`src/rtl/poly_horner_seq_if.sv`:
```
// -----------------------------------------------------------------------------
// poly_horner_seq_if
// Bundles the sample stream, coefficient bus and result stream of
// poly_horner_seq. The clock and reset are not part of this bundle.
//
// Handshake: a transfer happens on a rising edge where tvalid and tready are
// both 1. The producer holds tvalid and its data stable until that edge, and
// tvalid never depends combinationally on tready.
//
// Signals
//   axis_s_tvalid  upstream -> block   sample x is valid
//   axis_s_tready  block -> upstream   block can accept a sample
//   axis_s_tdata   upstream -> block   sample x, DATA_W bits, unsigned
//   in_coef        upstream -> block   c[i] at [i*DATA_W +: DATA_W]
//   axis_m_tvalid  block -> downstream result valid
//   axis_m_tready  downstream -> block result accepted
//   axis_m_tdata   block -> downstream p(x), OUT_W bits
//   dbg_state      block -> observer   current FSM state (debug only)
//
// Modports
//   slave  : the polynomial block itself
//   master : the environment that feeds samples and drains results
// -----------------------------------------------------------------------------
interface poly_horner_seq_if #(
   parameter int DATA_W = 16,
   parameter int DEGREE = 3,
   parameter int OUT_W  = 48
);
   logic                         axis_s_tvalid;
   logic                         axis_s_tready;
   logic [DATA_W-1:0]            axis_s_tdata;
   logic [(DEGREE+1)*DATA_W-1:0] in_coef;
   logic                         axis_m_tvalid;
   logic                         axis_m_tready;
   logic [OUT_W-1:0]             axis_m_tdata;
   logic [1:0]                   dbg_state;

   modport slave (
      input  axis_s_tvalid, axis_s_tdata, in_coef, axis_m_tready,
      output axis_s_tready, axis_m_tvalid, axis_m_tdata, dbg_state
   );

   modport master (
      output axis_s_tvalid, axis_s_tdata, in_coef, axis_m_tready,
      input  axis_s_tready, axis_m_tvalid, axis_m_tdata, dbg_state
   );
endinterface

```
`src/rtl/poly_horner_seq.sv`:
```
// -----------------------------------------------------------------------------
// poly_horner_seq
// Sequential polynomial evaluator: p(x) = sum c[i]*x^i, unsigned, computed by
// Horner's rule with one multiply-add per clock.
//
// Ports
//   in_clock    sole clock, rising edge
//   in_reset_n  asynchronous active-low reset
//   bus         poly_horner_seq_if.slave (sample in, coefficients, result out)
//
// Flow: IDLE accepts a sample and snapshots x and all coefficients, CALC runs
// DEGREE Horner steps, OUT holds the result until the downstream takes it.
//
// Build option POLY_HORNER_SAT_EN: when defined, any step whose full-width
// value does not fit OUT_W bits sets a sticky overflow flag and the result is
// presented as all-ones. When undefined, every step wraps modulo 2^OUT_W.
// The port list is the same in both builds.
// -----------------------------------------------------------------------------
module poly_horner_seq #(
   parameter int DATA_W = 16,
   parameter int DEGREE = 3,
   parameter int OUT_W  = 48
) (
   input  logic              in_clock,
   input  logic              in_reset_n,
   poly_horner_seq_if.slave  bus
);

   localparam int COEF_W = (DEGREE + 1) * DATA_W;
   localparam int IDX_W  = (DEGREE < 2) ? 1 : $clog2(DEGREE + 1);

   typedef enum logic [1:0] {
      ST_IDLE = 2'd0,
      ST_CALC = 2'd1,
      ST_OUT  = 2'd2
   } state_t;

   state_t              state_q, state_d;
   logic [DATA_W-1:0]   x_q, x_d;
   logic [COEF_W-1:0]   coef_q, coef_d;
   logic [OUT_W-1:0]    acc_q, acc_d;
   logic [IDX_W-1:0]    idx_q, idx_d;

   logic                accept;
   logic                last_step;
   logic [DATA_W-1:0]   coef_sel;
   logic [OUT_W-1:0]    step_res;

   assign accept    = (state_q == ST_IDLE) && bus.axis_s_tvalid;
   assign last_step = (idx_q == '0);

   // Coefficient c[idx] from the snapshot taken at acceptance, so input bus
   // changes during CALC cannot leak into the running evaluation.
   always_comb begin
      coef_sel = '0;
      for (int i = 0; i <= DEGREE; i++) begin
         if (idx_q == IDX_W'(i)) begin
            coef_sel = coef_q[i*DATA_W +: DATA_W];
         end
      end
   end

`ifdef POLY_HORNER_SAT_EN
   // The full product-plus-addend needs OUT_W+DATA_W+1 bits; anything above
   // bit OUT_W-1 means this step did not fit.
   localparam int FULL_W = OUT_W + DATA_W + 1;

   logic [FULL_W-1:0] step_full;
   logic              step_ovf;
   logic              ovf_q, ovf_d;

   always_comb begin
      step_full = FULL_W'(acc_q) * FULL_W'(x_q) + FULL_W'(coef_sel);
      step_res  = step_full[OUT_W-1:0];
      step_ovf  = |step_full[FULL_W-1:OUT_W];
   end

   // Sticky across the whole evaluation; a new acceptance starts clean.
   always_comb begin
      ovf_d = ovf_q;
      if (accept) begin
         ovf_d = 1'b0;
      end else if ((state_q == ST_CALC) && step_ovf) begin
         ovf_d = 1'b1;
      end
   end

   always_ff @(posedge in_clock or negedge in_reset_n) begin
      if (!in_reset_n) begin
         ovf_q <= 1'b0;
      end else begin
         ovf_q <= ovf_d;
      end
   end
`else
   // Only the low OUT_W bits are kept, so the step is computed directly at
   // OUT_W width; the truncation is the intended modulo behaviour.
   always_comb begin
      step_res = acc_q * OUT_W'(x_q) + OUT_W'(coef_sel);
   end
`endif

   // ---------------- FSM: state register ----------------
   always_ff @(posedge in_clock or negedge in_reset_n) begin
      if (!in_reset_n) begin
         state_q <= ST_IDLE;
      end else begin
         state_q <= state_d;
      end
   end

   // ---------------- FSM: next state ----------------
   always_comb begin
      state_d = state_q;
      case (state_q)
         ST_IDLE: if (bus.axis_s_tvalid) state_d = ST_CALC;
         ST_CALC: if (last_step)         state_d = ST_OUT;
         ST_OUT:  if (bus.axis_m_tready) state_d = ST_IDLE;
         default:                        state_d = ST_IDLE;
      endcase
   end

   // ---------------- FSM: outputs ----------------
   // The result bus is forced to zero outside OUT so intermediate Horner
   // values are never visible on it.
   always_comb begin
      bus.axis_s_tready = (state_q == ST_IDLE);
      bus.axis_m_tvalid = (state_q == ST_OUT);
      bus.axis_m_tdata  = '0;
      bus.dbg_state     = state_q;
      if (state_q == ST_OUT) begin
         bus.axis_m_tdata = acc_q;
`ifdef POLY_HORNER_SAT_EN
         if (ovf_q) begin
            bus.axis_m_tdata = '1;
         end
`endif
      end
   end

   // ---------------- Datapath ----------------
   always_comb begin
      x_d    = x_q;
      coef_d = coef_q;
      acc_d  = acc_q;
      idx_d  = idx_q;
      if (accept) begin
         x_d    = bus.axis_s_tdata;
         coef_d = bus.in_coef;
         acc_d  = OUT_W'(bus.in_coef[DEGREE*DATA_W +: DATA_W]);
         idx_d  = IDX_W'(DEGREE - 1);
      end else if (state_q == ST_CALC) begin
         acc_d = step_res;
         if (!last_step) begin
            idx_d = idx_q - 1'b1;
         end
      end
   end

   always_ff @(posedge in_clock or negedge in_reset_n) begin
      if (!in_reset_n) begin
         x_q    <= '0;
         coef_q <= '0;
         acc_q  <= '0;
         idx_q  <= '0;
      end else begin
         x_q    <= x_d;
         coef_q <= coef_d;
         acc_q  <= acc_d;
         idx_q  <= idx_d;
      end
   end

endmodule

```
`src/flat_wrapper.sv`:
```
// flat-port wrapper written by rule: the top's interface ports become plain ports
module poly_horner_seq_flat 
#(
   parameter int DATA_W = 16,
   parameter int DEGREE = 3,
   parameter int OUT_W  = 48
)
  (in_clock, in_reset_n, bus_axis_s_tvalid, bus_axis_s_tdata, bus_in_coef, bus_axis_m_tready, bus_axis_s_tready, bus_axis_m_tvalid, bus_axis_m_tdata, bus_dbg_state);
  poly_horner_seq_if #(.DATA_W(DATA_W), .DEGREE(DEGREE), .OUT_W(OUT_W)) bus_i ();
  input  logic in_clock;
  input  logic in_reset_n;
  input wire logic [$bits(bus_i.axis_s_tvalid)-1:0] bus_axis_s_tvalid;
  input wire logic [$bits(bus_i.axis_s_tdata)-1:0] bus_axis_s_tdata;
  input wire logic [$bits(bus_i.in_coef)-1:0] bus_in_coef;
  input wire logic [$bits(bus_i.axis_m_tready)-1:0] bus_axis_m_tready;
  output wire logic [$bits(bus_i.axis_s_tready)-1:0] bus_axis_s_tready;
  output wire logic [$bits(bus_i.axis_m_tvalid)-1:0] bus_axis_m_tvalid;
  output wire logic [$bits(bus_i.axis_m_tdata)-1:0] bus_axis_m_tdata;
  output wire logic [$bits(bus_i.dbg_state)-1:0] bus_dbg_state;
  assign bus_i.axis_s_tvalid = bus_axis_s_tvalid;
  assign bus_i.axis_s_tdata = bus_axis_s_tdata;
  assign bus_i.in_coef = bus_in_coef;
  assign bus_i.axis_m_tready = bus_axis_m_tready;
  assign bus_axis_s_tready = bus_i.axis_s_tready;
  assign bus_axis_m_tvalid = bus_i.axis_m_tvalid;
  assign bus_axis_m_tdata = bus_i.axis_m_tdata;
  assign bus_dbg_state = bus_i.dbg_state;
  poly_horner_seq #(.DATA_W(DATA_W), .DEGREE(DEGREE), .OUT_W(OUT_W)) u_core (.in_clock(in_clock), .in_reset_n(in_reset_n), .bus(bus_i));
endmodule
```
`config.mk`:
```
export PLATFORM = ihp-sg13g2
export DESIGN_NAME = poly_horner_seq_flat
export DESIGN_NICKNAME = d
export VERILOG_FILES = /design/src/rtl/poly_horner_seq_if.sv /design/src/rtl/poly_horner_seq.sv /design/src/flat_wrapper.sv
export SDC_FILE = /design/constraint.sdc
export NUM_CORES = 2
export LEC_CHECK = 0
export BUFFER_PORTS_ARGS = -buffer_cell sg13g2_buf_4
export CAP_MARGIN = 0
export CORE_AREA = 22 22 342 345
export DETAILED_ROUTE_END_ITERATION = 10
export DIE_AREA = 0 0 364 367
export GPL_TIMING_DRIVEN = 0
export HOLD_SLACK_MARGIN = 0.1
export PLACE_DENSITY = 0.91
export SYNTH_ARGS = -nofsm -noshare
export SYNTH_HDL_FRONTEND = slang
export SYNTH_SLANG_ARGS = --single-unit
export TNS_END_PERCENT = 10
```
`constraint.sdc`:
```
create_clock -name in_clock -period 4.4 [get_ports in_clock]
set_input_delay 0 -clock in_clock [delete_from_list [all_inputs] [get_ports in_clock]]
set_output_delay 0 -clock in_clock [all_outputs]
set_load 0.05 [all_outputs]
```
# == Yosys cells after proc, flatten, opt, wreduce, memory -nomap -nowiden ==
# Index checks and enable logic that the tools add are counted.
# word_totals
register_bits,132
output_inout_bits,52
elab_cells,37
# classes
add_sub_neg,2
n_mul,1
eq_ne,9
muxes,14
n_reduce_logical,6
# op_table
op,count
48-bit two-way mux,3
16-bit two-way mux,4
48-bit by 16-bit adder with 48-bit output,1
48-bit by 16-bit multiplier with 48-bit output,1
2-bit two-way mux,6
2-bit == test (second input constant),3
2-bit case mux with 3 select lines,1
2-bit by 1-bit == test with 1-bit output (second input constant),2
2-bit zero test,2
2-bit by 1-bit != test with 1-bit output (second input constant),2
2-bit != test (second input constant),2
3-bit AND reduction,1
2-bit AND reduction,1
2-bit nonzero test,1
2-bit by 1-bit subtractor with 2-bit output (second input constant),1
1-bit logical AND,1

# == Longest topological paths before layout ==
# logic_depth
depth_word,8
ltp_mapped,39

# == Least setup slack after synthesis ==
# OpenSTA, ideal clock, no wires.
# synth_timing
kind,reg-to-reg
from,register u_core.idx_q[0]
to,register u_core.acc_q[47]
setup_time_ns,0.126
arrival_ns,4.036
required_ns,4.274
setup_slack_ns,0.238
stages_incl_launch_ff,36
synth_period_minus_slack_ns,4.162
path_cell_list,dfrbpq_1 buf_2 buf_4 mux4_1 a21o_1 o21ai_1 buf_1 xnor2_1 buf_2 nand4_1 and4_1 buf_1 and4_1 nor4_1 xnor2_1 or3_1 buf_2 a21oi_1 nor4_1 a21oi_1 o21ai_1 nand3_1 a21o_1 a22oi_1 nand2_1 a21oi_2 o21ai_1 buf_4 a221oi_1 o21ai_1 and2_1 o21ai_1 a221oi_1 nor3_2 xnor2_1 o21ai_1
# synth_between
elab_chain_len,8
# synth_lines
element,line,text
"start, declared",poly_horner_seq.sv:42,"logic [IDX_W-1:0] idx_q, idx_d;"
"start signal, assigned",poly_horner_seq.sv:170,idx_q <= idx_d;
2-bit zero test,poly_horner_seq.sv:57,if (idx_q == IDX_W'(i)) begin
16-bit two-way mux (3 in a row),poly_horner_seq.sv:57,
16-bit two-way mux (*),poly_horner_seq.sv:57,
48-bit by 16-bit adder with 48-bit output (*),poly_horner_seq.sv:99,step_res = acc_q * OUT_W'(x_q) + OUT_W'(coef_sel);
48-bit two-way mux (*),poly_horner_seq.sv:152,end else if (state_q == ST_CALC) begin
48-bit two-way mux (*),poly_horner_seq.sv:147,if (accept) begin
"end signal, assigned",poly_horner_seq.sv:164,acc_q <= '0;
"end signal, assigned",poly_horner_seq.sv:169,acc_q <= acc_d;
"end, declared",poly_horner_seq.sv:41,"logic [OUT_W-1:0] acc_q, acc_d;"
# Mark *: on every way between the ends. The rest lies on a longest branch, timed or not. The select of a mux whose other input is x is not followed.
# A chain may end at the register's enable or synchronous reset.

# == Worst setup path in the final report ==
# layout_timing
from,register u_core.x_q[6]
to,register u_core.acc_q[47]
# layout_between
elab_chain_len,4
# layout_lines
element,line,text
"start, declared",poly_horner_seq.sv:39,"logic [DATA_W-1:0] x_q, x_d;"
"start signal, assigned",poly_horner_seq.sv:162,x_q <= '0;
"start signal, assigned",poly_horner_seq.sv:167,x_q <= x_d;
48-bit by 16-bit multiplier with 48-bit output,poly_horner_seq.sv:99,
48-bit by 16-bit adder with 48-bit output,poly_horner_seq.sv:99,
48-bit two-way mux,poly_horner_seq.sv:152,
48-bit two-way mux,poly_horner_seq.sv:147,
# Every way passes these cells. The select of a mux whose other input is x is not followed.

==> metrics <==
failing checks=design-rule violations, max-fanout violations, negative setup slack; clk slew on worst S/H paths=0.03 ns; DP HPWL=147000 um; WL Metal2=90300 um; CTS Root Cell=buf_16; Period minus WS final=6.61 ns; CTS Buf Count=49; Metal3 wire length=~85000 um; slew of the pin with the lowest slew margin=around 0.55 ns; Metal4 WL=85000 um; Synth cell types=34; H-tree depth=5; Crit Reg-Reg Startpoint=u_core.x_q[6]; placed cell count=~5800; Post-Syn Instances=5419; fin cells=6198; Fmax achieved=0.151 GHz; CP peak stage delay=around 0.31 ns; grt ovf=0; Syn. warnings=1; Die Ht=367 um; Hold Startpoint=bus_in_coef[13]; share of cells above drive strength 1=10.3%; status=finished with violations; Tap Count=0; ANT cells=0; Worst Setup SP=u_core.x_q[6]; post-route ant nets=0; max-fanout violation count=1; vias in the first global route=42386; Worst Clk Skew=around 0.11 ns; min-delay worst type=input pin to flip-flop; row count=between 80 and 90; Cell Area, Synth=between 60000 and 70000 sq um; DRT Pass-1 Iters=11; routed wire length=about 280000 um; most frequent cell after synthesis=nand2_1; CP startpoint kind=flip-flop; part of the cycle the worst path needs=150%; first-pass GRT wire length=337000 um; sequential share of the synthesized area=10.6%; MaxCap Viol Count=0; Clock Latency Late Sink=approximately 0.42 ns; DRC Markers=~420; gpl congestion=0.592; RSZ-0062 raised after global routing=true; top_reg_cell synth=dfrbpq_1; Util after Layout=70.4%; total track usage=between 20 and 25%; final setup fails=40; syn_area_per_cell=11.2 sq um; Synth area leader=xnor2_1; Critical Path Fanout Max=8; CP required=4.65 ns; vias per cell=8.73; Top Family by Delay on Critical Path=compound AO/OA/AOI/OAI gates; Horiz. Die Dim=around 360 um; initial antenna violation count=0; clk sinks=132; Setup WS post-layout=-2.21 ns; post-synthesis register bit count=roughly 130; Worst setup EP type=flip-flop; Max Slew Vio Count=0; CTS tree=done; fillers=4029; Worst slew margin=roughly 80%; WL/cell=45.4 um; Mapped Nets=about 5500; CP most frequent cell=o21ai_1; Max Root-Sink Buffers=3; Commonest cells post-synth=nand2_1 (1027), xnor2_1 (904), o21ai_1 (598); die area=134000 sq um; vias=54116; CP max-delay cell=nand4_1; Crit Path Class=flip-flop to flip-flop; Area Overhead vs Synth=18.6%; IO buf count=approximately 140; effective utilization at floorplan=59.3%; number of nets in the layout=6280; dpl ws=-2.82 ns; core box area=103000 sq um; initial DRC count=11951; I/O Pins=136; top cells by area, synth=xnor2_1 (22%), nand2_1 (12%), dfrbpq_1 (11%); WP data arrival=6.86 ns; CP bufs+invs=14; largest net degree at the start of global routing=17; Yosys top cell area share=21.5%; Fin Hold WS=about 0.17 ns; final hold vios=0
-- through the flow --
stage / cell area, sq um / setup TNS, ns
6_report: 72300 / -39.51
3_3_place_gp: 62900 / -14.05
5_1_grt: 72300 / -35.98
4_1_cts: 70500 / -9.18
2_1_floorplan: 60900 / 0
3_5_place_dp: 64800 / -57.84
-- worst reg2reg max path: cells and delay by family (launching register included) --
| kind | cells | stage delay (ns) |
|---|---|---|
| AND/OR/NAND/NOR | 7 | 1.34 |
| XOR/XNOR | 4 | 0.72 |
| AO/OA/AOI/OAI | 16 | 2.31 |
| flip-flops | 1 | 0.23 |
| multiplexers | 1 | 0.14 |
| buffers and inverters | 14 | 1.74 |
-- repair_timing --
action | in CTS | in global routing
pin swaps | 95 | 145
hold buffers | 82 | 2
setup buffers | 127 | 130
endpoints found under the hold margin | 97 | 3
endpoints found under the setup margin | 42 | 37
gates resized for setup | 257 | 128
-- state kept, by name, summed over array words and instances (netlist names) --
signal and cells:
u_core.acc_q 48, u_core.coef_q 64, u_core.x_q 16, u_core.bus.dbg_state 2
u_core.idx_q 2
-- metal layers --
| metal | GRT usage, % | share of wire, % |
|---|---|---|
| Metal2 | 48.8 | 32 |
| Metal3 | 29.1 | 30 |
| Metal4 | 15.2 | 30 |
| Metal5 | 0.543 | 7.3 |
-- cells in the final DEF (no fill, tap or decap), types with 11 or more instances in the layout --
cell type / netlist / routed
nor2b_1: 88 / 87
mux4_1: 16 / 16
inv_1: 116 / 117
nor3_1: 35 / 32
nand2_1: 1027 / 1004
buf_2: 70 / 154
and2_1: 245 / 243
a221oi_1: 30 / 30
o21ai_1: 598 / 598
a21o_1: 106 / 104
a21oi_1: 296 / 273
nor4_1: 17 / 11
a22oi_1: 100 / 100
nand2b_1: 115 / 112
mux2_1: 85 / 85
xor2_1: 246 / 246
and4_1: 17 / 16
dlygate4sd3_1: 0 / 84
buf_8: 53 / 94
or2_1: 187 / 187
nand3_1: 99 / 99
buf_4: 57 / 222
or3_1: 27 / 27
nor2_1: 290 / 275
buf_1: 323 / 658
and3_1: 24 / 23
xnor2_1: 904 / 904
nand4_1: 85 / 85
buf_16: 0 / 66
a21oi_2: 2 / 25
dfrbpq_1: 132 / 124
nand3b_1: 19 / 19
nor2_2: 0 / 15
nand2_2: 6 / 29
-- worst paths after layout --
path                            slack [ns]  cells after the start           endpoint
worst max-delay path                 -2.21                     42   u_core.acc_q[47]
worst min-delay path                  0.17                      3  u_core.coef_q[13]
worst max register to register       -2.21                     42   u_core.acc_q[47]
worst min register to register        0.33                      1   u_core.coef_q[1]
max in group asynchronous             2.32                      7   u_core.coef_q[0]
min in group asynchronous             0.61                      3   u_core.acc_q[33]
-- cells by family after synthesis --
family / count (synthesis) / synth area share, %
buffers and inverters: 619 / 9.34
multiplexers: 101 / 3.53
AO/OA/AOI/OAI: 1132 / 18.1
flip-flops: 132 / 10.6
AND/OR/NAND/NOR: 2285 / 31.1
XOR/XNOR: 1150 / 27.4
-- layout make-up --
class / instances / area [sq um] / share of cell area, %
Sequential cell: 132 / 6480 / 8.97
Clock buffer: 49 / 2220 / 3.08
Clock inverter: 4 / 21.8 / 0.0301
Multi-Input combinational cell: 4668 / 49200 / 68.0
Buffer: 491 / 5270 / 7.29
Timing Repair Buffer: 738 / 8490 / 11.7
Inverter: 116 / 637 / 0.881
Power is left out: the tool's default activity adds up to more than one toggle a clock period on the data nets, which glitch-free logic cannot reach.
